The PDK used here is IHP SG13G2 with a modified .lib file: the timing, capacitance and power values were changed, while the .lef, .gds and wire RC files are unchanged. All results below are for the modified .lib, and differ from what the original PDK gives.

File: src/rtl/ground_touch_tracker_pkg.sv
// ground_pkg: shared state encoding, screen bounds, block count and the
// landing-qualification helper for the ground-touch tracker.
`default_nettype none

package ground_pkg;

  typedef enum logic [1:0] {
    ST_IDLE    = 2'd0,
    ST_ARM     = 2'd1,
    ST_TOUCHED = 2'd2
  } bk_state_e;

  localparam int SCREEN_W = 640;
  localparam int SCREEN_H = 480;
  localparam int NUM_BK   = 3;

  // 11 bits hold every sum here (max 639+64, 479+32) without wrapping.
  function automatic logic land_qual(
    input logic [10:0] px,
    input logic [10:0] pb,
    input logic [10:0] bx,
    input logic [10:0] by,
    input logic [10:0] pw,
    input logic [10:0] bw,
    input logic [10:0] tol
  );
    logic hov, vq;
    hov = ((px + pw) > bx) && (px < (bx + bw));
    vq  = (pb >= by) && (pb <= (by + tol));
    return hov && vq;
  endfunction

endpackage

`default_nettype wire

File: src/rtl/ground_touch_tracker_if.sv
// Bundle of the tracker's per-frame inputs and per-block touch outputs.
`default_nettype none

interface ground_touch_tracker_if;
  logic [31:0] ipcnt;
  logic [9:0]  player_x;
  logic [8:0]  player_y;
  logic        level_clear;
  logic [2:0]  bk_touched;
  logic [2:0]  touch_pulse;
  logic        on_ground;

  modport master (
    output ipcnt, player_x, player_y, level_clear,
    input  bk_touched, touch_pulse, on_ground
  );

  modport slave (
    input  ipcnt, player_x, player_y, level_clear,
    output bk_touched, touch_pulse, on_ground
  );
endinterface

`default_nettype wire

File: src/rtl/ground_touch_tracker_fsm.sv
// ground_touch_fsm: one block's debounce FSM, tick counter and rise pulse.
`default_nettype none

module ground_touch_fsm
  import ground_pkg::*;
#(
  parameter int DEBOUNCE = 2
) (
  input  logic clk,
  input  logic rst_n,
  input  logic tick,
  input  logic q_i,
  input  logic level_clear,
  output logic touched,
  output logic pulse
);

  bk_state_e  state_q, state_d;
  logic [2:0] cnt_q, cnt_d;
  logic       pulse_q, pulse_d;
  logic [2:0] cnt_inc;

  always_ff @(posedge clk or negedge rst_n) begin
    if (!rst_n) begin
      state_q <= ST_IDLE;
      cnt_q   <= 3'd0;
      pulse_q <= 1'b0;
    end else begin
      state_q <= state_d;
      cnt_q   <= cnt_d;
      pulse_q <= pulse_d;
    end
  end

  always_comb begin
    state_d = state_q;
    cnt_d   = cnt_q;
    pulse_d = 1'b0;
    cnt_inc = cnt_q + 3'd1;
    if (level_clear) begin
      state_d = ST_IDLE;
      cnt_d   = 3'd0;
    end else if (tick) begin
      case (state_q)
        ST_IDLE: begin
          if (q_i) begin
            cnt_d = 3'd1;
            if (DEBOUNCE == 1) begin
              state_d = ST_TOUCHED;
              pulse_d = 1'b1;
            end else begin
              state_d = ST_ARM;
            end
          end
        end
        ST_ARM: begin
          if (q_i) begin
            cnt_d = cnt_inc;
            if (cnt_inc == 3'(DEBOUNCE)) begin
              state_d = ST_TOUCHED;
              pulse_d = 1'b1;
            end
          end else begin
            state_d = ST_IDLE;
            cnt_d   = 3'd0;
          end
        end
        ST_TOUCHED: state_d = ST_TOUCHED;
        default: begin
          state_d = ST_IDLE;
          cnt_d   = 3'd0;
        end
      endcase
    end
  end

  assign touched = (state_q == ST_TOUCHED);
  assign pulse   = pulse_q;

endmodule

`default_nettype wire

File: src/rtl/ground_touch_tracker.sv
// ground_touch_tracker: tick decode, player/block geometry and three
// per-block touch FSMs feeding the ground-tile renderer.
`default_nettype none

module ground_touch_tracker
  import ground_pkg::*;
#(
  parameter int TICK_VAL = 6000000,
  parameter int PW       = 32,
  parameter int PH       = 32,
  parameter int BK0_X    = 100,
  parameter int BK0_Y    = 400,
  parameter int BK1_X    = 260,
  parameter int BK1_Y    = 360,
  parameter int BK2_X    = 420,
  parameter int BK2_Y    = 400,
  parameter int BK_W     = 64,
  parameter int LAND_TOL = 4,
  parameter int DEBOUNCE = 2
) (
  input logic                  clk,
  input logic                  rst_n,
  ground_touch_tracker_if.slave bus
);

  localparam logic [10:0] BX [NUM_BK] = '{11'(BK0_X), 11'(BK1_X), 11'(BK2_X)};
  localparam logic [10:0] BY [NUM_BK] = '{11'(BK0_Y), 11'(BK1_Y), 11'(BK2_Y)};

  logic              tick;
  logic [10:0]       px, pb;
  logic [NUM_BK-1:0] q, touched, pulse;
  logic              on_ground_q, on_ground_d;

  assign tick = (bus.ipcnt == 32'(TICK_VAL));
  assign px   = {1'b0, bus.player_x};
  assign pb   = {2'b00, bus.player_y} + 11'(PH);

  for (genvar i = 0; i < NUM_BK; i++) begin : g_bk
    assign q[i] = land_qual(px, pb, BX[i], BY[i], 11'(PW), 11'(BK_W), 11'(LAND_TOL));

    ground_touch_fsm #(.DEBOUNCE(DEBOUNCE)) u_fsm (
      .clk         (clk),
      .rst_n       (rst_n),
      .tick        (tick),
      .q_i         (q[i]),
      .level_clear (bus.level_clear),
      .touched     (touched[i]),
      .pulse       (pulse[i])
    );
  end

  always_ff @(posedge clk or negedge rst_n) begin
    if (!rst_n) on_ground_q <= 1'b0;
    else        on_ground_q <= on_ground_d;
  end

  always_comb begin
    on_ground_d = on_ground_q;
    if (bus.level_clear) on_ground_d = 1'b0;
    else if (tick)       on_ground_d = |q;
  end

  assign bus.bk_touched  = touched;
  assign bus.touch_pulse = pulse;
  assign bus.on_ground   = on_ground_q;

endmodule

`default_nettype wire

File: src/flat_wrapper.sv
// flat-port wrapper written by rule: the top's interface ports become plain ports
module ground_touch_tracker_flat import ground_pkg::*;
#(
  parameter int TICK_VAL = 6000000,
  parameter int PW       = 32,
  parameter int PH       = 32,
  parameter int BK0_X    = 100,
  parameter int BK0_Y    = 400,
  parameter int BK1_X    = 260,
  parameter int BK1_Y    = 360,
  parameter int BK2_X    = 420,
  parameter int BK2_Y    = 400,
  parameter int BK_W     = 64,
  parameter int LAND_TOL = 4,
  parameter int DEBOUNCE = 2
)
  (clk, rst_n, bus_ipcnt, bus_player_x, bus_player_y, bus_level_clear, bus_bk_touched, bus_touch_pulse, bus_on_ground);
  ground_touch_tracker_if bus_i ();
  input logic clk;
  input logic rst_n;
  input wire logic [$bits(bus_i.ipcnt)-1:0] bus_ipcnt;
  input wire logic [$bits(bus_i.player_x)-1:0] bus_player_x;
  input wire logic [$bits(bus_i.player_y)-1:0] bus_player_y;
  input wire logic [$bits(bus_i.level_clear)-1:0] bus_level_clear;
  output wire logic [$bits(bus_i.bk_touched)-1:0] bus_bk_touched;
  output wire logic [$bits(bus_i.touch_pulse)-1:0] bus_touch_pulse;
  output wire logic [$bits(bus_i.on_ground)-1:0] bus_on_ground;
  assign bus_i.ipcnt = bus_ipcnt;
  assign bus_i.player_x = bus_player_x;
  assign bus_i.player_y = bus_player_y;
  assign bus_i.level_clear = bus_level_clear;
  assign bus_bk_touched = bus_i.bk_touched;
  assign bus_touch_pulse = bus_i.touch_pulse;
  assign bus_on_ground = bus_i.on_ground;
  ground_touch_tracker #(.TICK_VAL(TICK_VAL), .PW(PW), .PH(PH), .BK0_X(BK0_X), .BK0_Y(BK0_Y), .BK1_X(BK1_X), .BK1_Y(BK1_Y), .BK2_X(BK2_X), .BK2_Y(BK2_Y), .BK_W(BK_W), .LAND_TOL(LAND_TOL), .DEBOUNCE(DEBOUNCE)) u_core (.clk(clk), .rst_n(rst_n), .bus(bus_i));
endmodule
File: config.mk
export PLATFORM = ihp-sg13g2
export DESIGN_NAME = ground_touch_tracker_flat
export DESIGN_NICKNAME = d
export VERILOG_FILES = /design/src/rtl/ground_touch_tracker_pkg.sv /design/src/rtl/ground_touch_tracker_if.sv /design/src/rtl/ground_touch_tracker_fsm.sv /design/src/rtl/ground_touch_tracker.sv /design/src/flat_wrapper.sv
export SDC_FILE = /design/constraint.sdc
export NUM_CORES = 1
export LEC_CHECK = 0
export BUFFER_PORTS_ARGS = -buffer_cell sg13g2_buf_2
export CAP_MARGIN = 25
export CORE_MARGIN = 20
export CORE_UTILIZATION = 35
export DETAILED_ROUTE_END_ITERATION = 10
export HOLD_SLACK_MARGIN = 0.03
export LIB_FILES = /design/modified/sg13g2_stdcell_typ_1p20V_25C.lib
export RECOVER_POWER = 25
export SLEW_MARGIN = 20
export SYNTH_ARGS = -nofsm -noshare
export SYNTH_HDL_FRONTEND = slang
export SYNTH_SLANG_ARGS = --single-unit
File: constraint.sdc
create_clock -name clk -period 1.47 [get_ports clk]
set_clock_uncertainty 0.05 [all_clocks]
set_input_delay 0.0735 -clock clk [delete_from_list [all_inputs] [get_ports clk]]
set_output_delay 0.0735 -clock clk [all_outputs]
set_load 0.03 [all_outputs]
File: ihp-sg13g2_excerpts/config.mk
# Some lines of ihp-sg13g2/config.mk
# A value set with ?= is a default, which the design's own settings replace.
export DONT_USE_CELLS += \
sg13g2_lgcp_1 \
sg13g2_sighold \
sg13g2_slgcp_1 \
sg13g2_dfrbp_2
export IO_PLACER_V ?= Metal2
export IO_PLACER_H ?= Metal3
export MIN_ROUTING_LAYER    ?= Metal2
export MAX_ROUTING_LAYER    ?= Metal5
File: ihp-sg13g2_excerpts/tech.lef
# Some lines of ihp-sg13g2/lef/sg13g2_tech.lef
LAYER Metal1
  TYPE ROUTING ;
  DIRECTION HORIZONTAL ;
  PITCH 0.42 ;
  WIDTH 0.16 ;
END Metal1
LAYER Metal2
  TYPE ROUTING ;
  DIRECTION VERTICAL ;
  PITCH 0.48 ;
  WIDTH 0.20 ;
END Metal2
LAYER Metal3
  TYPE ROUTING ;
  DIRECTION HORIZONTAL ;
  PITCH 0.42 ;
  WIDTH 0.20 ;
END Metal3
LAYER Metal4
  TYPE ROUTING ;
  DIRECTION VERTICAL ;
  PITCH 0.48 ;
  WIDTH 0.20 ;
END Metal4
LAYER Metal5
  TYPE ROUTING ;
  DIRECTION HORIZONTAL ;
  PITCH 0.42 ;
  WIDTH 0.20 ;
END Metal5
# Some lines of ihp-sg13g2/lef/sg13g2_stdcell.lef
SITE CoreSite
  CLASS CORE ;
  SIZE 0.48 BY 3.78 ;
END CoreSite
File: ihp-sg13g2_excerpts/setRC.tcl
# Some lines of ihp-sg13g2/setRC.tcl
# kohm/um and pF/um, for estimates until the routed wires are extracted.
set_layer_rc -layer Metal2 -resistance 2.53519E-03 -capacitance 1.69121E-04
set_layer_rc -layer Metal3 -resistance 1.54329E-03 -capacitance 1.82832E-04
set_layer_rc -layer Metal4 -resistance 6.31424E-04 -capacitance 1.66454E-04
set_layer_rc -layer Metal5 -resistance 6.84051E-04 -capacitance 8.57431E-05
set_wire_rc -signal -resistance 2.07259E-03 -capacitance 1.73072E-04
set_wire_rc -clock -resistance 2.48603E-03 -capacitance 1.44812E-04
File: ihp-sg13g2_excerpts/modified/cells.lib
/* modified .lib: these are not the original PDK's values */
/* An excerpt, not the whole library; the values are the modified ones that the flow read. It holds,
   for a selection of cell families, the type with the most total area after synthesis (run 1). It
   also covers part of the worst setup path after layout (run 1). Delay tables are given for some
   arcs of that path, cut to the rows and columns near its slews and loads. The other tables are
   samples, cut to their first index points. Everything else is left out. */
/* /design/modified/sg13g2_stdcell_typ_1p20V_25C.lib (modified) */
library (sg13g2_stdcell_typ_1p20V_25C) {
  delay_model : table_lookup;
  capacitive_load_unit (1,pf);
  leakage_power_unit : "1pW";
  time_unit : "1ns";
  voltage_unit : "1V";
  nom_voltage : 1.2;
  power_lut_template (POWER_7x7ds1) {
    variable_1 : input_transition_time;
    variable_2 : total_output_net_capacitance;
  }
  lu_table_template (TIMING_DELAY_7x7ds1) {
    variable_1 : input_net_transition;
    variable_2 : total_output_net_capacitance;
  }
  power_lut_template (passive_POWER_7x1ds1) {
    variable_1 : input_transition_time;
  }
  cell (sg13g2_a21oi_1) {
    area : 9.072;
    cell_leakage_power : 157.978;
    pin (Y) {
      direction : "output";
      function : "!((A1*A2)+B1)";
      max_capacitance : 0.3;
      timing () {
        related_pin : "A2";
        timing_sense : negative_unate;
        timing_type : combinational;
        cell_fall (TIMING_DELAY_7x7ds1) {
          index_1 ("0.174, 0.3294, 0.6408");
          index_2 ("0.001, 0.0234, 0.039");
          values ( \
            "0.119807, 0.272379, 0.360331", \
            "0.1543, 0.342247, 0.440415", \
            "0.201206, 0.451718, 0.571516" \
          );
        }
      }
      internal_power () {
        related_pin : "B1";
        rise_power (POWER_7x7ds1) {
          index_1 ("0.0186, 0.0966, 0.174");
          index_2 ("0.001, 0.0234");
          values ( \
            "0.00282212, 0.00338519", \
            "0.00274732, 0.00307201", \
            "0.00294111, 0.00297568" \
          );
        }
      }
    }
    pin (A1) {
      direction : "input";
      capacitance : 0.00443046;
      rise_capacitance : 0.0043893;
      fall_capacitance : 0.00447162;
    }
    pin (A2) {
      direction : "input";
      capacitance : 0.00448275;
      rise_capacitance : 0.00455086;
      fall_capacitance : 0.00441465;
    }
    pin (B1) {
      direction : "input";
      capacitance : 0.00423109;
      rise_capacitance : 0.00433474;
      fall_capacitance : 0.00412745;
    }
  }
  cell (sg13g2_and4_1) {
    area : 14.5152;
    cell_leakage_power : 168.619;
    pin (X) {
      direction : "output";
      function : "(A*B*C*D)";
      max_capacitance : 0.3;
      timing () {
        related_pin : "A";
        timing_sense : positive_unate;
        timing_type : combinational;
        cell_rise (TIMING_DELAY_7x7ds1) {
          index_1 ("0.0186, 0.0966");
          index_2 ("0.001, 0.0234");
          values ( \
            "0.0898886, 0.155354", \
            "0.113649, 0.179656" \
          );
        }
      }
    }
    pin (A) {
      direction : "input";
      capacitance : 0.00341247;
      rise_capacitance : 0.00339322;
      fall_capacitance : 0.00343172;
    }
    pin (B) {
      direction : "input";
      capacitance : 0.00359394;
      rise_capacitance : 0.00364357;
      fall_capacitance : 0.00354429;
    }
    pin (C) {
      direction : "input";
      capacitance : 0.00358731;
      rise_capacitance : 0.00365036;
      fall_capacitance : 0.00352427;
    }
    pin (D) {
      direction : "input";
      capacitance : 0.00359878;
      rise_capacitance : 0.00367541;
      fall_capacitance : 0.00352212;
    }
  }
  cell (sg13g2_buf_1) {
    area : 7.2576;
    cell_leakage_power : 104.801;
    pin (X) {
      direction : "output";
      function : "A";
      max_capacitance : 0.3;
    }
    pin (A) {
      direction : "input";
      capacitance : 0.00251236;
      rise_capacitance : 0.00254493;
      fall_capacitance : 0.0024798;
    }
  }
  cell (sg13g2_dfrbpq_1) {
    area : 48.9888;
    cell_leakage_power : 433.939;
    pin (Q) {
      direction : "output";
      function : "IQ";
      max_capacitance : 0.3;
      timing () {
        related_pin : "CLK";
        timing_sense : non_unate;
        timing_type : rising_edge;
        cell_rise (TIMING_DELAY_7x7ds1) {
          index_1 ("0.0186, 0.0966");
          index_2 ("0.001, 0.0234, 0.039");
          values ( \
            "0.134428, 0.190538, 0.22779", \
            "0.166739, 0.223344, 0.260695" \
          );
        }
      }
    }
    pin (CLK) {
      direction : "input";
      capacitance : 0.00299125;
      rise_capacitance : 0.0032069;
      fall_capacitance : 0.00273967;
      internal_power () {
        rise_power (passive_POWER_7x1ds1) {
          index_1 ("0.0186, 0.0966");
          values ( \
            "0.0174539, 0.0168436" \
          );
        }
      }
    }
    pin (D) {
      direction : "input";
      capacitance : 0.00153319;
      rise_capacitance : 0.00152229;
      fall_capacitance : 0.0015441;
    }
    pin (RESET_B) {
      direction : "input";
      capacitance : 0.00549359;
      rise_capacitance : 0.00550432;
      fall_capacitance : 0.00548465;
    }
    ff (IQ,IQN) {
      clear : "RESET_B'";
      clocked_on : "CLK";
      next_state : "D";
    }
  }
  cell (sg13g2_dlygate4sd3_1) {
    area : 16.3296;
    pin (X) {
      direction : "output";
      function : "A";
      max_capacitance : 0.3;
      timing () {
        related_pin : "A";
        timing_sense : positive_unate;
        timing_type : combinational;
        cell_fall (TIMING_DELAY_7x7ds1) {
          index_1 ("0.0186, 0.0966");
          index_2 ("0.001, 0.0234");
          values ( \
            "0.423537, 0.515721", \
            "0.474448, 0.566604" \
          );
        }
      }
    }
    pin (A) {
      direction : "input";
      capacitance : 0.00166694;
      rise_capacitance : 0.00164631;
      fall_capacitance : 0.00168759;
    }
  }
  cell (sg13g2_inv_1) {
    area : 5.4432;
    cell_leakage_power : 95.7649;
    pin (Y) {
      direction : "output";
      function : "!(A)";
      max_capacitance : 0.3;
      timing () {
        related_pin : "A";
        timing_sense : negative_unate;
        timing_type : combinational;
        cell_rise (TIMING_DELAY_7x7ds1) {
          index_1 ("0.0186, 0.0966, 0.174");
          index_2 ("0.001, 0.0234");
          values ( \
            "0.0222099, 0.0916887", \
            "0.0430201, 0.137569", \
            "0.053416, 0.173912" \
          );
        }
      }
    }
    pin (A) {
      direction : "input";
      capacitance : 0.00430117;
      rise_capacitance : 0.0043788;
      fall_capacitance : 0.00422357;
    }
  }
  cell (sg13g2_nand2_1) {
    area : 7.2576;
    cell_leakage_power : 129.993;
    pin (Y) {
      direction : "output";
      function : "!(A*B)";
      max_capacitance : 0.3;
      timing () {
        related_pin : "B";
        timing_sense : negative_unate;
        timing_type : combinational;
        cell_rise (TIMING_DELAY_7x7ds1) {
          index_1 ("0.0966, 0.174");
          index_2 ("0.001, 0.0234");
          values ( \
            "0.0496248, 0.126799", \
            "0.062641, 0.159695" \
          );
        }
      }
      internal_power () {
        related_pin : "B";
        rise_power (POWER_7x7ds1) {
          index_1 ("0.0186, 0.0966, 0.174");
          index_2 ("0.001, 0.0234");
          values ( \
            "0.00199488, 0.00214576", \
            "0.00183887, 0.00200654", \
            "0.00195784, 0.00194348" \
          );
        }
      }
    }
    pin (A) {
      direction : "input";
      capacitance : 0.00369399;
      rise_capacitance : 0.00374738;
      fall_capacitance : 0.0036406;
    }
    pin (B) {
      direction : "input";
      capacitance : 0.00381199;
      rise_capacitance : 0.00396292;
      fall_capacitance : 0.00366106;
    }
  }
  cell (sg13g2_nand4_1) {
    area : 10.8864;
    pin (Y) {
      direction : "output";
      function : "!(A*B*C*D)";
      max_capacitance : 0.3;
      timing () {
        related_pin : "D";
        timing_sense : negative_unate;
        timing_type : combinational;
        cell_fall (TIMING_DELAY_7x7ds1) {
          index_1 ("0.0966, 0.174");
          index_2 ("0.001, 0.0234, 0.039");
          values ( \
            "0.103354, 0.275486, 0.39225", \
            "0.120175, 0.297764, 0.41504" \
          );
        }
      }
    }
    pin (A) {
      direction : "input";
      capacitance : 0.00367492;
      rise_capacitance : 0.00371516;
      fall_capacitance : 0.00363466;
    }
    pin (B) {
      direction : "input";
      capacitance : 0.00385324;
      rise_capacitance : 0.00397693;
      fall_capacitance : 0.00372952;
    }
    pin (C) {
      direction : "input";
      capacitance : 0.00387721;
      rise_capacitance : 0.00401718;
      fall_capacitance : 0.00373724;
    }
    pin (D) {
      direction : "input";
      capacitance : 0.00383916;
      rise_capacitance : 0.00399523;
      fall_capacitance : 0.0036831;
    }
  }
  cell (sg13g2_nor2_1) {
    area : 7.2576;
    cell_leakage_power : 77.9481;
    pin (Y) {
      direction : "output";
      function : "!(A+B)";
      max_capacitance : 0.3;
    }
    pin (A) {
      direction : "input";
      capacitance : 0.0040441;
      rise_capacitance : 0.0040062;
      fall_capacitance : 0.00408201;
    }
    pin (B) {
      direction : "input";
      capacitance : 0.00388235;
      rise_capacitance : 0.00398038;
      fall_capacitance : 0.0037843;
    }
  }
  cell (sg13g2_nor3_1) {
    area : 9.072;
    pin (Y) {
      direction : "output";
      function : "!(A+B+C)";
      max_capacitance : 0.3;
      timing () {
        related_pin : "A";
        timing_sense : negative_unate;
        timing_type : combinational;
        cell_rise (TIMING_DELAY_7x7ds1) {
          index_1 ("0.0186, 0.0966");
          index_2 ("0.001, 0.0234");
          values ( \
            "0.0859786, 0.308674", \
            "0.114621, 0.339342" \
          );
        }
      }
    }
    pin (A) {
      direction : "input";
      capacitance : 0.0040046;
      rise_capacitance : 0.00395027;
      fall_capacitance : 0.00405892;
    }
    pin (B) {
      direction : "input";
      capacitance : 0.00401961;
      rise_capacitance : 0.00400682;
      fall_capacitance : 0.0040324;
    }
    pin (C) {
      direction : "input";
      capacitance : 0.00385535;
      rise_capacitance : 0.00395832;
      fall_capacitance : 0.00375238;
    }
  }
  cell (sg13g2_o21ai_1) {
    area : 9.072;
    cell_leakage_power : 143.103;
    pin (Y) {
      direction : "output";
      function : "!((A1+A2)*B1)";
      max_capacitance : 0.3;
      timing () {
        related_pin : "A1";
        timing_sense : negative_unate;
        timing_type : combinational;
        cell_rise (TIMING_DELAY_7x7ds1) {
          index_1 ("0.0186, 0.0966");
          index_2 ("0.001, 0.0234, 0.039");
          values ( \
            "0.0835519, 0.279534, 0.41373", \
            "0.119185, 0.32004, 0.45459" \
          );
        }
      }
    }
    pin (A1) {
      direction : "input";
      capacitance : 0.00330412;
      rise_capacitance : 0.0033949;
      fall_capacitance : 0.00321334;
    }
    pin (A2) {
      direction : "input";
      capacitance : 0.00327379;
      rise_capacitance : 0.00345699;
      fall_capacitance : 0.00309059;
    }
    pin (B1) {
      direction : "input";
      capacitance : 0.00314544;
      rise_capacitance : 0.00323363;
      fall_capacitance : 0.00305725;
    }
  }
  cell (sg13g2_or4_1) {
    area : 14.5152;
    cell_leakage_power : 166.306;
    pin (X) {
      direction : "output";
      function : "(A+B+C+D)";
      max_capacitance : 0.3;
      timing () {
        related_pin : "A";
        timing_sense : positive_unate;
        timing_type : combinational;
        cell_rise (TIMING_DELAY_7x7ds1) {
          index_1 ("0.0186, 0.0966, 0.174");
          index_2 ("0.001, 0.0234");
          values ( \
            "0.056742, 0.11524", \
            "0.0929292, 0.151299", \
            "0.117935, 0.177342" \
          );
        }
      }
    }
    pin (A) {
      direction : "input";
      capacitance : 0.00318306;
      rise_capacitance : 0.00319925;
      fall_capacitance : 0.00316686;
    }
    pin (B) {
      direction : "input";
      capacitance : 0.00307149;
      rise_capacitance : 0.00311467;
      fall_capacitance : 0.00302833;
    }
    pin (C) {
      direction : "input";
      capacitance : 0.0030312;
      rise_capacitance : 0.00309391;
      fall_capacitance : 0.00296851;
    }
    pin (D) {
      direction : "input";
      capacitance : 0.00293022;
      rise_capacitance : 0.00305848;
      fall_capacitance : 0.00280195;
    }
  }
}
# results with the modified .lib
==> The excerpt's cells in the synthesized netlist (run 1) <==
{ "synth_cells_by_type": {"columns": ["cell_type", "n", "total_area_um2"], "rows": [
  ["dfrbpq_1", 19, 930.8],
  ["nand2_1", 25, 181.4],
  ["a21oi_1", 14, 127.0],
  ["o21ai_1", 13, 117.9],
  ["or4_1", 8, 116.1],
  ["nor2_1", 14, 101.6],
  ["and4_1", 6, 87.1],
  ["buf_1", 10, 72.6],
  ["nor3_1", 7, 63.5],
  ["inv_1", 10, 54.4],
  ["nand4_1", 4, 43.5],
  ["other types (16)", 59, 629.4],
  ["all cells", 189, 2525.5]
]} }

==> Cell delays on the worst setup path of the routed design (run 1) <==
With extracted wires. A load is pins plus wire; the timer also models wire resistance, so a delay can differ from the table's value at that load.
{ "layout_launch": {"kind": "input port to flip-flop", "input_arrival_ns": 0.0735} }
{ "layout_arcs": {"columns": ["cell_type", "arc", "edges", "input_wire_delay_ns", "input_transition_ns", "fanout", "load_pF", "arc_delay_ns"], "rows": [
  ["dlygate4sd3_1", "A->X", "fall->fall", 0.0000, 0.0000, 1, 0.0035, 0.4217],
  ["buf_2", "A->X", "fall->fall", 0.0000, 0.0452, 7, 0.0343, 0.1395],
  ["nor3_1", "A->Y", "fall->rise", 0.0005, 0.0764, 1, 0.0081, 0.1786],
  ["nand4_1", "D->Y", "rise->fall", 0.0001, 0.1560, 3, 0.0127, 0.2082],
  ["nor4_1", "C->Y", "fall->rise", 0.0001, 0.1681, 1, 0.0056, 0.2174],
  ["a21oi_1", "A2->Y", "rise->fall", 0.0001, 0.1831, 1, 0.0058, 0.1546],
  ["nand2_1", "B->Y", "fall->rise", 0.0001, 0.1162, 1, 0.0020, 0.0564]
]} }
{ "layout_capture": {"arrival_ns": 1.4508, "required_time_ns": 1.5495, "path_slack_ns": 0.0987} }

# results with the modified .lib
==> summary.txt, run 1 <==
Final layout
  – Area growth syn-to-layout: 26.22%
  – Final #Nets: 310
  – Fin util: 47.54%
  – Storage cell area: 930.8 um^2
  – Design Area, Final: 3188 um^2
  – Footprint of the multi-input gates: 1444 um^2
  – Antenna Cells: 0
  – Share of layout cells above drive strength 1: 27.84%
  – Fill cell count: 437

Timing
  – Final max-slew violation count: 0
  – Final setup viols: 0
  – RSZ-0062 raised after global routing: no
  – Final-report hold violation count: 0
  – Crit path time final: 1.371 ns
  – Max-fanout violation count: 0
  – WHS: 0.1108 ns
  – Fin crit share: 93.29%
  – Worst Tran Pin Value: 0.3088 ns
  – Rel. slew slack: 87.68%
  – F_max: 729.2 MHz

Die
  – Die Ht: 124.9 um
  – Starting density of the core: 37.66%
  – Io pins: 61
  – Core ar.: 6706 um^2
  – DIE WIDTH: 124.9 um
  – Die ar.: 15610 um^2
  – # Taps: 0
  – Row count: 21

Power
  – Pleak: 0.1903 uW
  – Switching Fraction: 11.80%
  – Share of power burned in registers: 73.2%
  – Clock network fraction of design power: 18.6%
  – Power per Cell Area: 470.8 nW/um^2
  – Internal Power: 1324 uW
  – Psw: 177.1 uW
  – Comb pwr share: 8.1%
  – VDD IR-drop max: 3251 uV

Place
  – Port bufs: 60
  – Hpwl dp: 4.845 mm
  – RePlAce Congestion: 0.5806
  – DP Area: 3054 um^2

Setup path
  – Crit end category: register
  – WP buf/inv: 2
  – WS Path Type: input pin to register
  – Critical-path top delay cell: dlygate4sd3_1
  – CP arrival: 1.45 ns
  – Critical path peak fanout: 7
  – Cell family with most CP delay: simple AND/OR/NAND/NOR gates
  – Req. time, crit path: 1.55 ns
  – Worst Setup Start Kind: input pin
  – Crit path largest cell delay: 0.42 ns
  – Critical-path cell list: dlygate4sd3_1 > buf_2 > nor3_1 > nand4_1 > nor4_1 > a21oi_1 > nand2_1

Clocking
  – CTS tree: built
  – Clk pin slew, worst setup/hold paths: 0.05 ns
  – CTS max path bufs: 2
  – # H-tree levels: 2
  – CTS root buf: buf_4
  – Worst-Skew Late Latency: 0.23 ns
  – Num CTS Buffers: 5
  – CTS Sinks: 19

Synth
  – Cell variety after synth: 27
  – Syn Area/Cell: 13.36 um^2
  – Top FF cell, synth: dfrbpq_1
  – Most instantiated cells after synthesis: nand2_1 (25), dfrbpq_1 (19), a21oi_1 (14), nor2_1 (14)
  – Post-synthesis instance total: 189
  – Area share of the largest cell type after synthesis: 36.86%
  – Mapped cell area: 2526 um^2
  – Yosys top cell by area: dfrbpq_1
  – Syn. warnings: 1
  – Most frequent cell after synthesis: nand2_1
  – Net count after synthesis: 243
  – Seq/Total Area, Yosys: 36.86%
  – Synth top area cells: dfrbpq_1 (37%), nand2_1 (7.2%), a21oi_1 (5.0%)
  – #FFs+latches synth: 19

Status
  – Status: finished clean

Global routing
  – GR Util All Layers: 5.108%
  – Largest net degree at the start of global routing: 9
  – First-pass GRT wire length: 9.072 mm
  – Vias in the first global route: 1577
  – Global route total overflow: 0
  – Initial antenna violation count: 0

Drt
  – DR WL/cell: 22.50 um
  – Final wirelength: 5.737 mm
  – Starting DRC count in detailed routing: 33
  – DR pass1 iterations: 4
  – Vias: 1472
  – Metal4 wire length: 54 um
  – Metal2 WL: 2.734 mm
  – ANT nets after route: 0
  – Vias/cell: 5.773
  – Drt drc: 0
  – Metal3 Wirelength: 2.948 mm

Flow run
  – Maxcap violations: 0

Min path
  – Worst hold path class: input pin to register
-- cell usage in the layout, fill, tap and decap left out --
master,Yosys,final
buf_2,1,56
nand2_1,25,25
dfrbpq_1,19,19
a21oi_1,14,14
nor2_1,14,13
o21ai_1,13,13
nand2b_1,13,13
buf_1,10,12
inv_1,10,10
buf_4,2,9
nand3_1,8,8
or4_1,8,8
or2_1,7,7
nor3_1,7,7
and4_1,6,6
nor4_1,7,6
a22oi_1,5,5
nor2b_1,4,4
nand4_1,4,4
nor4_2,2,3
a21o_1,3,3
and2_1,2,2
dlygate4sd3_1,0,2
nand3b_1,1,1
or3_1,1,1
nor3_2,1,1
or3_2,1,1
nor2_2,0,1
a221oi_1,1,1
-- logic make-up (layout without fill, tap and decap cells) --
kind of cell           Yosys count  after routing  synth area share [%]
buffers and inverters           23             89                 6.538
AO/OA/AOI/OAI                   36             36                 13.93
flip-flops                      19             19                 36.86
AND/OR/NAND/NOR                111            111                 42.68
-- registers in the layout, summed over array words and instances (netlist names) --
name and flops:
u_core.bus.on_ground 1, u_core.g_bk.u_fsm.pulse 3, u_core.g_bk.u_fsm.state_q 6, u_core.g_bk.u_fsm.cnt_q 9
-- per-stage QoR --
stage / total power (uW) / std cells / setup WS [ns] / TNS [ns]
finish: 1501 / 255 / 0.09869 / 0
global route: 1537 / 255 / 0.00008704 / 0
CTS: 1509 / 254 / 0.05842 / 0
detailed placement: 1233 / 246 / -0.006045 / -0.006045
global placement: 1231 / 246 / 0.04429 / 0
floorplan: 1158 / 189 / 0.2140 / 0
-- layout make-up --
class	count	share of cell area, %
Multi-Input combinational cell	147	45.30
Sequential cell	19	29.20
Timing Repair Buffer	73	21.23
Clock buffer	6	2.561
Inverter	10	1.707
-- layer usage --
| metal | share of wire, % | global-route usage, % |
|---|---|---|
| Metal2 | 48 | 11.13 |
| Metal3 | 51 | 9.458 |
| Metal5 | 0 | 0 |
| Metal4 | 0.94 | 0 |
-- path summary, 6_finish.rpt --
| check | start | endpoint | slack [ns] | depth (start not counted) |
|---|---|---|---|---|
| setup / recovery | bus_level_clear | u_core.g_bk[1].u_fsm.cnt_q[2]$_DFFE_PN0P_ | 0.1 | 7 |
| hold / removal | bus_player_y[3] | u_core.g_bk[2].u_fsm.pulse$_DFF_PN0_ | 0.11 | 4 |
| setup reg to reg | u_core.g_bk[1].u_fsm.state_q[0]$_DFFE_PN0P_ | u_core.g_bk[1].u_fsm.cnt_q[2]$_DFFE_PN0P_ | 0.26 | 6 |
| hold reg to reg | u_core.g_bk[2].u_fsm.state_q[1]$_DFFE_PN0P_ | u_core.g_bk[2].u_fsm.state_q[1]$_DFFE_PN0P_ | 0.27 | 2 |
| max in group asynchronous | rst_n | u_core.g_bk[0].u_fsm.cnt_q[2]$_DFFE_PN0P_ | 0.52 | 3 |
| min in group asynchronous | rst_n | u_core.g_bk[0].u_fsm.cnt_q[0]$_DFFE_PN0P_ | 0.49 | 2 |
-- power groups by stage --
stage | logic, uW | registers [uW] | clock network [uW]
final | 122 | 1100 | 280
after global routing | 132 | 1100 | 308
after CTS | 122 | 1100 | 289
after detailed placement | 118 | 1110 | 0
after global placement | 117 | 1110 | 0
after floorplan | 42.3 | 1120 | 0
-- tightest hold or removal path: stages --
cell and delay [ns]:
buf_2 0.08, nor4_1 0.06, and4_1 0.08, and4_1 0.07
-- repair_timing --
action                                  CTS  global route
endpoints found under the hold margin     6             0
endpoints found under the setup margin    0             1
setup buffers                             0             1
hold buffers                              2             0
gates resized for setup                   0             2
Power figures use the tool's default switching activity.
==> inputs of run 2 (changes only) <==
--- a/config.mk
+++ b/config.mk
@@ -10,6 +10,7 @@
 export CORE_MARGIN = 20
 export CORE_UTILIZATION = 35
 export DETAILED_ROUTE_END_ITERATION = 10
+export GPL_TIMING_DRIVEN = 0
 export HOLD_SLACK_MARGIN = 0.03
 export LIB_FILES = /design/modified/sg13g2_stdcell_typ_1p20V_25C.lib
 export RECOVER_POWER = 25
# results with the modified .lib
==> run 2 against run 1 <==
  * Register-to-register slack got worse by 0.02 ns
  * Highest routed layer unchanged
  * Combinational power hardly changed
  * Critical path type unchanged
  * Largest cell class unchanged
  * Critical path depth grew 2
==> summary.txt, run 2 (synthesized netlist as in run 1, its figures left out) <==
Place
  – RePlAce Congestion: 0.5767 (-0.67%)
  – Port bufs: 59 (-1.7%)
  – Hpwl dp: 5.230 mm (+8.0%)
  – DP Area: 3112 um^2 (+1.9%)

Final layout
  – Leading cell types in the layout, fill and taps excluded: buf_2 (61), nand2_1 (25), dfrbpq_1 (19)
  – Antenna Cells: 0 (unchanged)
  – Largest Register: u_core.g_bk.u_fsm.cnt_q
  – Area growth syn-to-layout: 26.87%
  – Max reg flops: 9 (unchanged)
  – Fin util: 47.78% (+0.24 points)
  – Share of layout cells above drive strength 1: 27.97% (+0.13 points)
  – Design Area, Final: 3204 um^2 (+0.51%)
  – Most common cell after layout, fill and taps aside: buf_2
  – Final #Nets: 316 (+1.9%)

Power
  – Share of power burned in registers: 73.3% (about the same)
  – VDD IR-drop max: 3812 uV (+17%)
  – Clock network fraction of design power: 18.6% (about the same)
  – Power per Cell Area: 467.8 nW/um^2 (-0.63%)
  – Switching Fraction: 11.91% (+0.11 points)
  – Psw: 178.5 uW (+0.84%)
  – Comb pwr share: 8.1% (about the same)
  – Pwr Total: 1499 uW (-0.12%)
  – Pleak: 0.1892 uW (-0.60%)
  – Internal Power: 1320 uW (-0.25%)

Global routing
  – GR Util All Layers: 5.601% (+0.49 points)
  – First-pass GRT wire length: 9.907 mm (+9.2%)
  – Initial antenna violation count: 0 (unchanged)
  – Vias in the first global route: 1621 (+2.8%)
  – Largest net degree at the start of global routing: 9 (unchanged)
  – Global route total overflow: 0 (unchanged)

Drt
  – Metal4 wire length: 55 um (+1.9%)
  – Metal3 Wirelength: 3.089 mm (+4.8%)
  – Starting DRC count in detailed routing: 53 (+61%)
  – Metal2 WL: 3.085 mm (+13%)
  – Vias: 1509 (+2.5%)
  – DR pass1 iterations: 4 (unchanged)
  – Drt drc: 0 (unchanged)
  – DR WL/cell: 23.87 um (+6.1%)
  – ANT nets after route: 0 (unchanged)
  – Vias/cell: 5.782 (+0.16%)
  – Final wirelength: 6.230 mm (+8.6%)

Clocking
  – Postcts setup bufs: 0 (unchanged)
  – Post-CTS sizing: 0 (unchanged)
  – CTS Sinks: 19 (unchanged)
  – CTS tree: built
  – Worst-Skew Late Latency: 0.23 ns (about the same)
  – Num CTS Buffers: 5 (unchanged)
  – # H-tree levels: 2 (unchanged)
  – CTS max path bufs: 2 (unchanged)
  – Clk pin slew, worst setup/hold paths: 0.05 ns (about the same)
  – CTS root buf: buf_4
  – Hold Buf Count CTS: 0 (-2)

Setup path
  – Critical path peak fanout: 8 (+1)
  – Req. time, crit path: 1.53 ns (-0.02 ns)
  – WS Path Type: input pin to register
  – Worst Setup Start Kind: input pin
  – Crit end category: register
  – CP arrival: 1.42 ns (-0.03 ns)

Timing
  – Fin crit share: 92.64% (-0.65 points)
  – Rel. slew slack: 87.14% (-0.54 points)
  – Worst Tran Pin Value: 0.3224 ns (+0.01356 ns)
  – RSZ-0062 raised after global routing: no
  – Crit path time final: 1.362 ns (-0.009508 ns)
  – Final-report hold violation count: 0 (unchanged)
  – Final setup viols: 0 (unchanged)
  – Final max-slew violation count: 0 (unchanged)
  – Max-fanout violation count: 0 (unchanged)
  – F_max: 734.3 MHz (+0.70%)

Die
  – DIE WIDTH: 124.9 um (unchanged)
  – Die Ht: 124.9 um (unchanged)
  – Io pins: 61 (unchanged)
  – Row count: 21 (unchanged)
  – Core ar.: 6706 um^2 (unchanged)
  – Starting density of the core: 37.66% (unchanged)
  – Die ar.: 15610 um^2 (unchanged)
  – # Taps: 0 (unchanged)

Status
  – Status: finished clean

Min path
  – Worst hold path class: input pin to register

Flow run
  – Maxcap violations: 0 (unchanged)
==> run 2: metrics by stage <==
stage	setup slack (ns)	hold WS [ns]	setup TNS, ns	std cells
floorplan	0.2140	0.1069	0	189
global placement	-0.02531	0.2599	-0.04395	248
detailed placement	-0.1696	0.2552	-1.320	255
CTS	0.07766	0.08841	0	261
global route	0.04012	0.09144	0	261
finish	0.1082	0.07908	0	261
==> run 2: layer usage <==
metal / GRT usage [%] / up-vias / part of all wire (%)
Metal3: 9.685 / 16 / 50
Metal5: 0 / - / 0
Metal2: 13.11 / 668 / 50
Metal4: 0 / 0 / 0.88
Metal1: - / 825 / -
==> run 2: area by class of cell <==
class | instances | area [um^2]
buffer | 13 | 110.7
sequential | 19 | 930.8
fill | 431 | 3502
timing repair buffer | 66 | 586.1
inverter | 10 | 54.43
multi-input combinational | 147 | 1441
clock buffer | 6 | 81.65
==> run 2: worst paths after layout <==
check / start / slack (ns) / cells after the start / to
max: bus_ipcnt[14] / 0.11 / 9 / u_core.g_bk[1].u_fsm.cnt_q[0]$_DFFE_PN0P_
min: bus_level_clear / 0.08 / 2 / u_core.g_bk[1].u_fsm.state_q[0]$_DFFE_PN0P_
max reg2reg: u_core.g_bk[1].u_fsm.state_q[0]$_DFFE_PN0P_ / 0.24 / 6 / u_core.g_bk[1].u_fsm.cnt_q[2]$_DFFE_PN0P_
min reg2reg: u_core.g_bk[2].u_fsm.cnt_q[2]$_DFFE_PN0P_ / 0.27 / 2 / u_core.g_bk[2].u_fsm.cnt_q[2]$_DFFE_PN0P_
max in group asynchronous: rst_n / 0.84 / 3 / u_core.g_bk[0].u_fsm.cnt_q[1]$_DFFE_PN0P_
min in group asynchronous: rst_n / 0.15 / 2 / u_core.g_bk[0].u_fsm.cnt_q[2]$_DFFE_PN0P_
==> run 2: power by group through the flow <==
stage | logic, uW | clock network [uW] | registers [uW]
floorplan | 42.3 | 0 | 1120
global placement | 114 | 0 | 1110
detailed placement | 120 | 0 | 1110
CTS | 120 | 290 | 1100
global route | 132 | 308 | 1100
finish | 121 | 279 | 1100
==> run 2: critical path, cell delays in order <==
cell	delay, ns
buf_2	0.07
or4_1	0.19
nor4_2	0.18
nand4_1	0.15
buf_4	0.16
buf_4	0.11
buf_1	0.19
or4_1	0.20
a21oi_1	0.12
==> inputs of run 3 (changes only) <==
--- a/config.mk
+++ b/config.mk
@@ -17,4 +17,5 @@
 export SLEW_MARGIN = 20
 export SYNTH_ARGS = -nofsm -noshare
 export SYNTH_HDL_FRONTEND = slang
+export SYNTH_HIERARCHICAL = 1
 export SYNTH_SLANG_ARGS = --single-unit
# results with the modified .lib
==> run 3 against run 2 <==
  * Sequential power about the same
  * Synthesized area decreased by 10%
  * Combinational power decreased by 15%
  * Hold slack improved by 0.0096 ns
  * Die area decreased by 6.9%
  * Worst setup slack got worse by 0.0055 ns
  * Register-to-register slack improved by 0.32 ns
==> summary.txt, run 3 <==
Setup path
  – WS Path Type: input pin to register
  – Crit path largest cell delay: 0.24 ns (+0.04 ns)
  – R2R cell count: 4 (-2)
  – Critical-path top delay cell: or4_1
  – Cell family with most CP delay: simple AND/OR/NAND/NOR gates
  – Crit end category: register
  – Req. time, crit path: 1.54 ns (about the same)
  – Critical-path cell list: buf_2 > nor4_1 > nand4_1 > or4_1 > inv_2 > buf_2 > nor2b_1 > mux2_1 > a22oi_1 > nor2_1
  – Most frequent CP cell: buf_2
  – Critical path depth in cells: 10 (+1)
  – RR Startpoint: u_core/g_bk[2].u_fsm/cnt_q[0]$_DFFE_PN0P_
  – Worst Setup Start Kind: input pin
  – Critical path peak fanout: 8 (unchanged)
  – CP arrival: 1.44 ns (+0.02 ns)
  – WP buf/inv: 3 (-1)
  – Worst setup path start: bus_ipcnt[27]

Global routing
  – Global route total overflow: 0 (unchanged)
  – Metal2 Use GR: 11.50% (-1.6 points)
  – Largest net degree at the start of global routing: 9 (unchanged)
  – Vias in the first global route: 1420 (-12%)
  – GRT Metal3 Usage: 9.819% (+0.13 points)
  – GR Util All Layers: 5.314% (-0.29 points)
  – First-pass GRT wire length: 8.373 mm (-15%)
  – Initial antenna violation count: 0 (unchanged)
  – Busiest grt layer: Metal2
  – Global routing usage on Metal4: 0.1000% (+0.10 points)

Die
  – Row count: 20 (-4.8%)
  – Io pins: 61 (unchanged)
  – Core ar.: 6060 um^2 (-9.6%)
  – Starting density of the core: 37.49% (-0.18 points)
  – Die ar.: 14530 um^2 (-6.9%)
  – Die Ht: 120.6 um (-3.5%)
  – DIE WIDTH: 120.6 um (-3.5%)
  – # Taps: 0 (unchanged)

Synth
  – Syn Area/Cell: 14.02 um^2 (+4.9%)
  – Seq/Total Area, Yosys: 40.98% (+4.1 points)
  – Mapped cell area: 2272 um^2 (-10%)
  – Most frequent cell after synthesis: dfrbpq_1
  – Syn. warnings: 7 (+6)
  – #FFs+latches synth: 19 (unchanged)
  – Cell variety after synth: 23 (-15%)
  – Most instantiated cells after synthesis: dfrbpq_1 (19), nor2_1 (17), nand3_1 (14), nor2b_1 (14)
  – Area share of the largest cell type after synthesis: 40.98% (+4.1 points)
  – Net count after synthesis: 216 (-11%)
  – Synth top area cells: dfrbpq_1 (41%), nand3_1 (5.6%), nor2b_1 (5.6%)
  – Yosys top cell by area: dfrbpq_1
  – Post-synthesis instance total: 162 (-14%)
  – Top FF cell, synth: dfrbpq_1

Timing
  – Final TNS setup: 0 ns (unchanged)
  – RSZ-0062 raised after global routing: no
  – Max-fanout violation count: 0 (unchanged)
  – Final max-slew violation count: 0 (unchanged)
  – Fin crit share: 93.01% (+0.37 points)
  – Final-report hold violation count: 0 (unchanged)
  – Rel. slew slack: 88.85% (+1.7 points)
  – Crit path time final: 1.367 ns (+0.005502 ns)
  – Final setup viols: 0 (unchanged)
  – Worst Tran Pin Value: 0.2795 ns (-0.04288 ns)
  – F_max: 731.4 MHz (-0.40%)

Drt
  – ANT nets after route: 0 (unchanged)
  – Vias: 1295 (-14%)
  – DR WL/cell: 22.15 um (-7.2%)
  – DR pass1 iterations: 4 (unchanged)
  – Vias/cell: 5.464 (-5.5%)
  – Final wirelength: 5.249 mm (-16%)
  – Starting DRC count in detailed routing: 50 (-5.7%)
  – Drt drc: 0 (unchanged)

Final layout
  – Most common cell after layout, fill and taps aside: buf_2
  – Antenna Cells: 0 (unchanged)
  – Max reg flops: 9 (unchanged)
  – Leading cell types in the layout, fill and taps excluded: buf_2 (62), dfrbpq_1 (19), nor2_1 (17)
  – Share of layout cells above drive strength 1: 33.33% (+5.4 points)
  – Area growth syn-to-layout: 31.71%
  – Design Area, Final: 2992 um^2 (-6.6%)
  – Final #Nets: 292 (-7.6%)
  – Largest Register: u_core/g_bk.u_fsm/cnt_q

Power
  – VDD IR-drop max: 3085 uV (-19%)
  – Psw: 165.5 uW (-7.3%)
  – Power per Cell Area: 494.5 nW/um^2 (+5.7%)
  – Comb pwr share: 7.0% (-1.1 points)
  – Internal Power: 1314 uW (-0.49%)
  – Switching Fraction: 11.19% (-0.72 points)
  – Pleak: 0.1668 uW (-12%)
  – Clock network fraction of design power: 18.7% (about the same)
  – Share of power burned in registers: 74.3% (+1.0 points)

Flow run
  – Maxcap violations: 0 (unchanged)

Clocking
  – Worst-Skew Late Latency: 0.23 ns (about the same)
  – CTS tree: built
  – Num CTS Buffers: 5 (unchanged)
  – CTS root buf: buf_4
  – CTS max path bufs: 2 (unchanged)
  – Hold Buf Count CTS: 0 (unchanged)
  – # H-tree levels: 2 (unchanged)
  – CTS Sinks: 19 (unchanged)
  – Clk pin slew, worst setup/hold paths: 0.05 ns (about the same)

Min path
  – Hold Path Cell Cnt: 3 (+1)
  – Worst hold path class: input pin to register
  – Worst Min Path Start: bus_level_clear

Place
  – Port bufs: 60 (+1.7%)
  – RePlAce Congestion: 0.6283 (+8.9%)
  – DP Area: 2881 um^2 (-7.4%)
  – Hpwl dp: 4.451 mm (-15%)

Status
  – Status: finished clean
-- run 3: changes by cell type after synthesis, sizes merged, moves of 4 or more --
cell | previous run | this run
nor3 | 8 | 4
or2 | 7 | 1
nand2 | 25 | 13
and4 | 6 | 0
nand3 | 8 | 14
nand2b | 13 | 1
or4 | 8 | 1
and2 | 2 | 9
a21oi | 14 | 7
buf | 13 | 0
nor2b | 4 | 20
a22oi | 5 | 10
-- run 3: timing repair --
item	4_1_cts	5_1_grt
gates resized for setup	2	3
pin swaps	0	1
endpoints found under the hold margin	0	0
setup endpoints to repair	9	12
setup buffers	0	1
-- run 3: metal layers --
metal   part of all wire, %  routed length, um
Metal4                 0.90                 47
Metal3                   51               2662
Metal5                    0                  0
Metal2                   48               2539
-- run 3: cell type report --
| cell class | count | area, um^2 |
|---|---|---|
| timing repair buffer | 69 | 626.0 |
| multi-input combinational | 130 | 1281 |
| inverter | 13 | 72.58 |
| fill | 381 | 3068 |
| sequential | 19 | 930.8 |
| clock buffer | 6 | 81.65 |
-- run 3: through the flow --
stage	power (uW)	util, %	hold slack [ns]	std cells	setup slack, ns
after floorplan	1139	-	0.07415	162	0.04996
after global placement	1211	46.47	0.2578	222	-0.2447
after detailed placement	1216	47.54	0.2676	231	-0.3943
after CTS	1489	48.89	0.07881	236	0.01352
after global routing	1519	49.37	0.08914	237	0.004686
final	1480	49.37	0.08865	237	0.1027
-- run 3: logic make-up after synthesis --
kind of cell	count (synthesis)	synth area share, %
buf+inv	13	3.116
simple gates	95	39.06
mux	3	2.397
flops	19	40.98
compound gates	32	14.44
-- run 3: worst register-to-register path: stages, from the launching register on --
cell      delay [ns]
dfrbpq_1        0.20
nor2b_2         0.19
nand3_1         0.11
o21ai_1         0.12
nor2b_1         0.13
-- run 3: final timing paths --
path | to | slack (ns)
setup / recovery | u_core/g_bk[1].u_fsm/cnt_q[2]$_DFFE_PN0P_ | 0.10
hold reg to reg | u_core/bus.on_ground$_DFFE_PN0P_ | 0.27
hold / removal | u_core/g_bk[1].u_fsm/state_q[1]$_DFFE_PN0P_ | 0.09
min in group asynchronous | u_core/g_bk[1].u_fsm/pulse$_DFF_PN0_ | 0.12
max in group asynchronous | u_core/g_bk[0].u_fsm/state_q[1]$_DFFE_PN0P_ | 0.90
setup reg to reg | u_core/g_bk[2].u_fsm/state_q[1]$_DFFE_PN0P_ | 0.56
-- run 3: power groups by stage --
| stage | combinational, uW | clock [uW] | sequential, uW |
|---|---|---|---|
| floorplan | 22.8 | 0 | 1120 |
| global placement | 96.3 | 0 | 1110 |
| detailed placement | 101 | 0 | 1110 |
| CTS | 101 | 290 | 1100 |
| global route | 112 | 310 | 1100 |
| finish | 103 | 277 | 1100 |
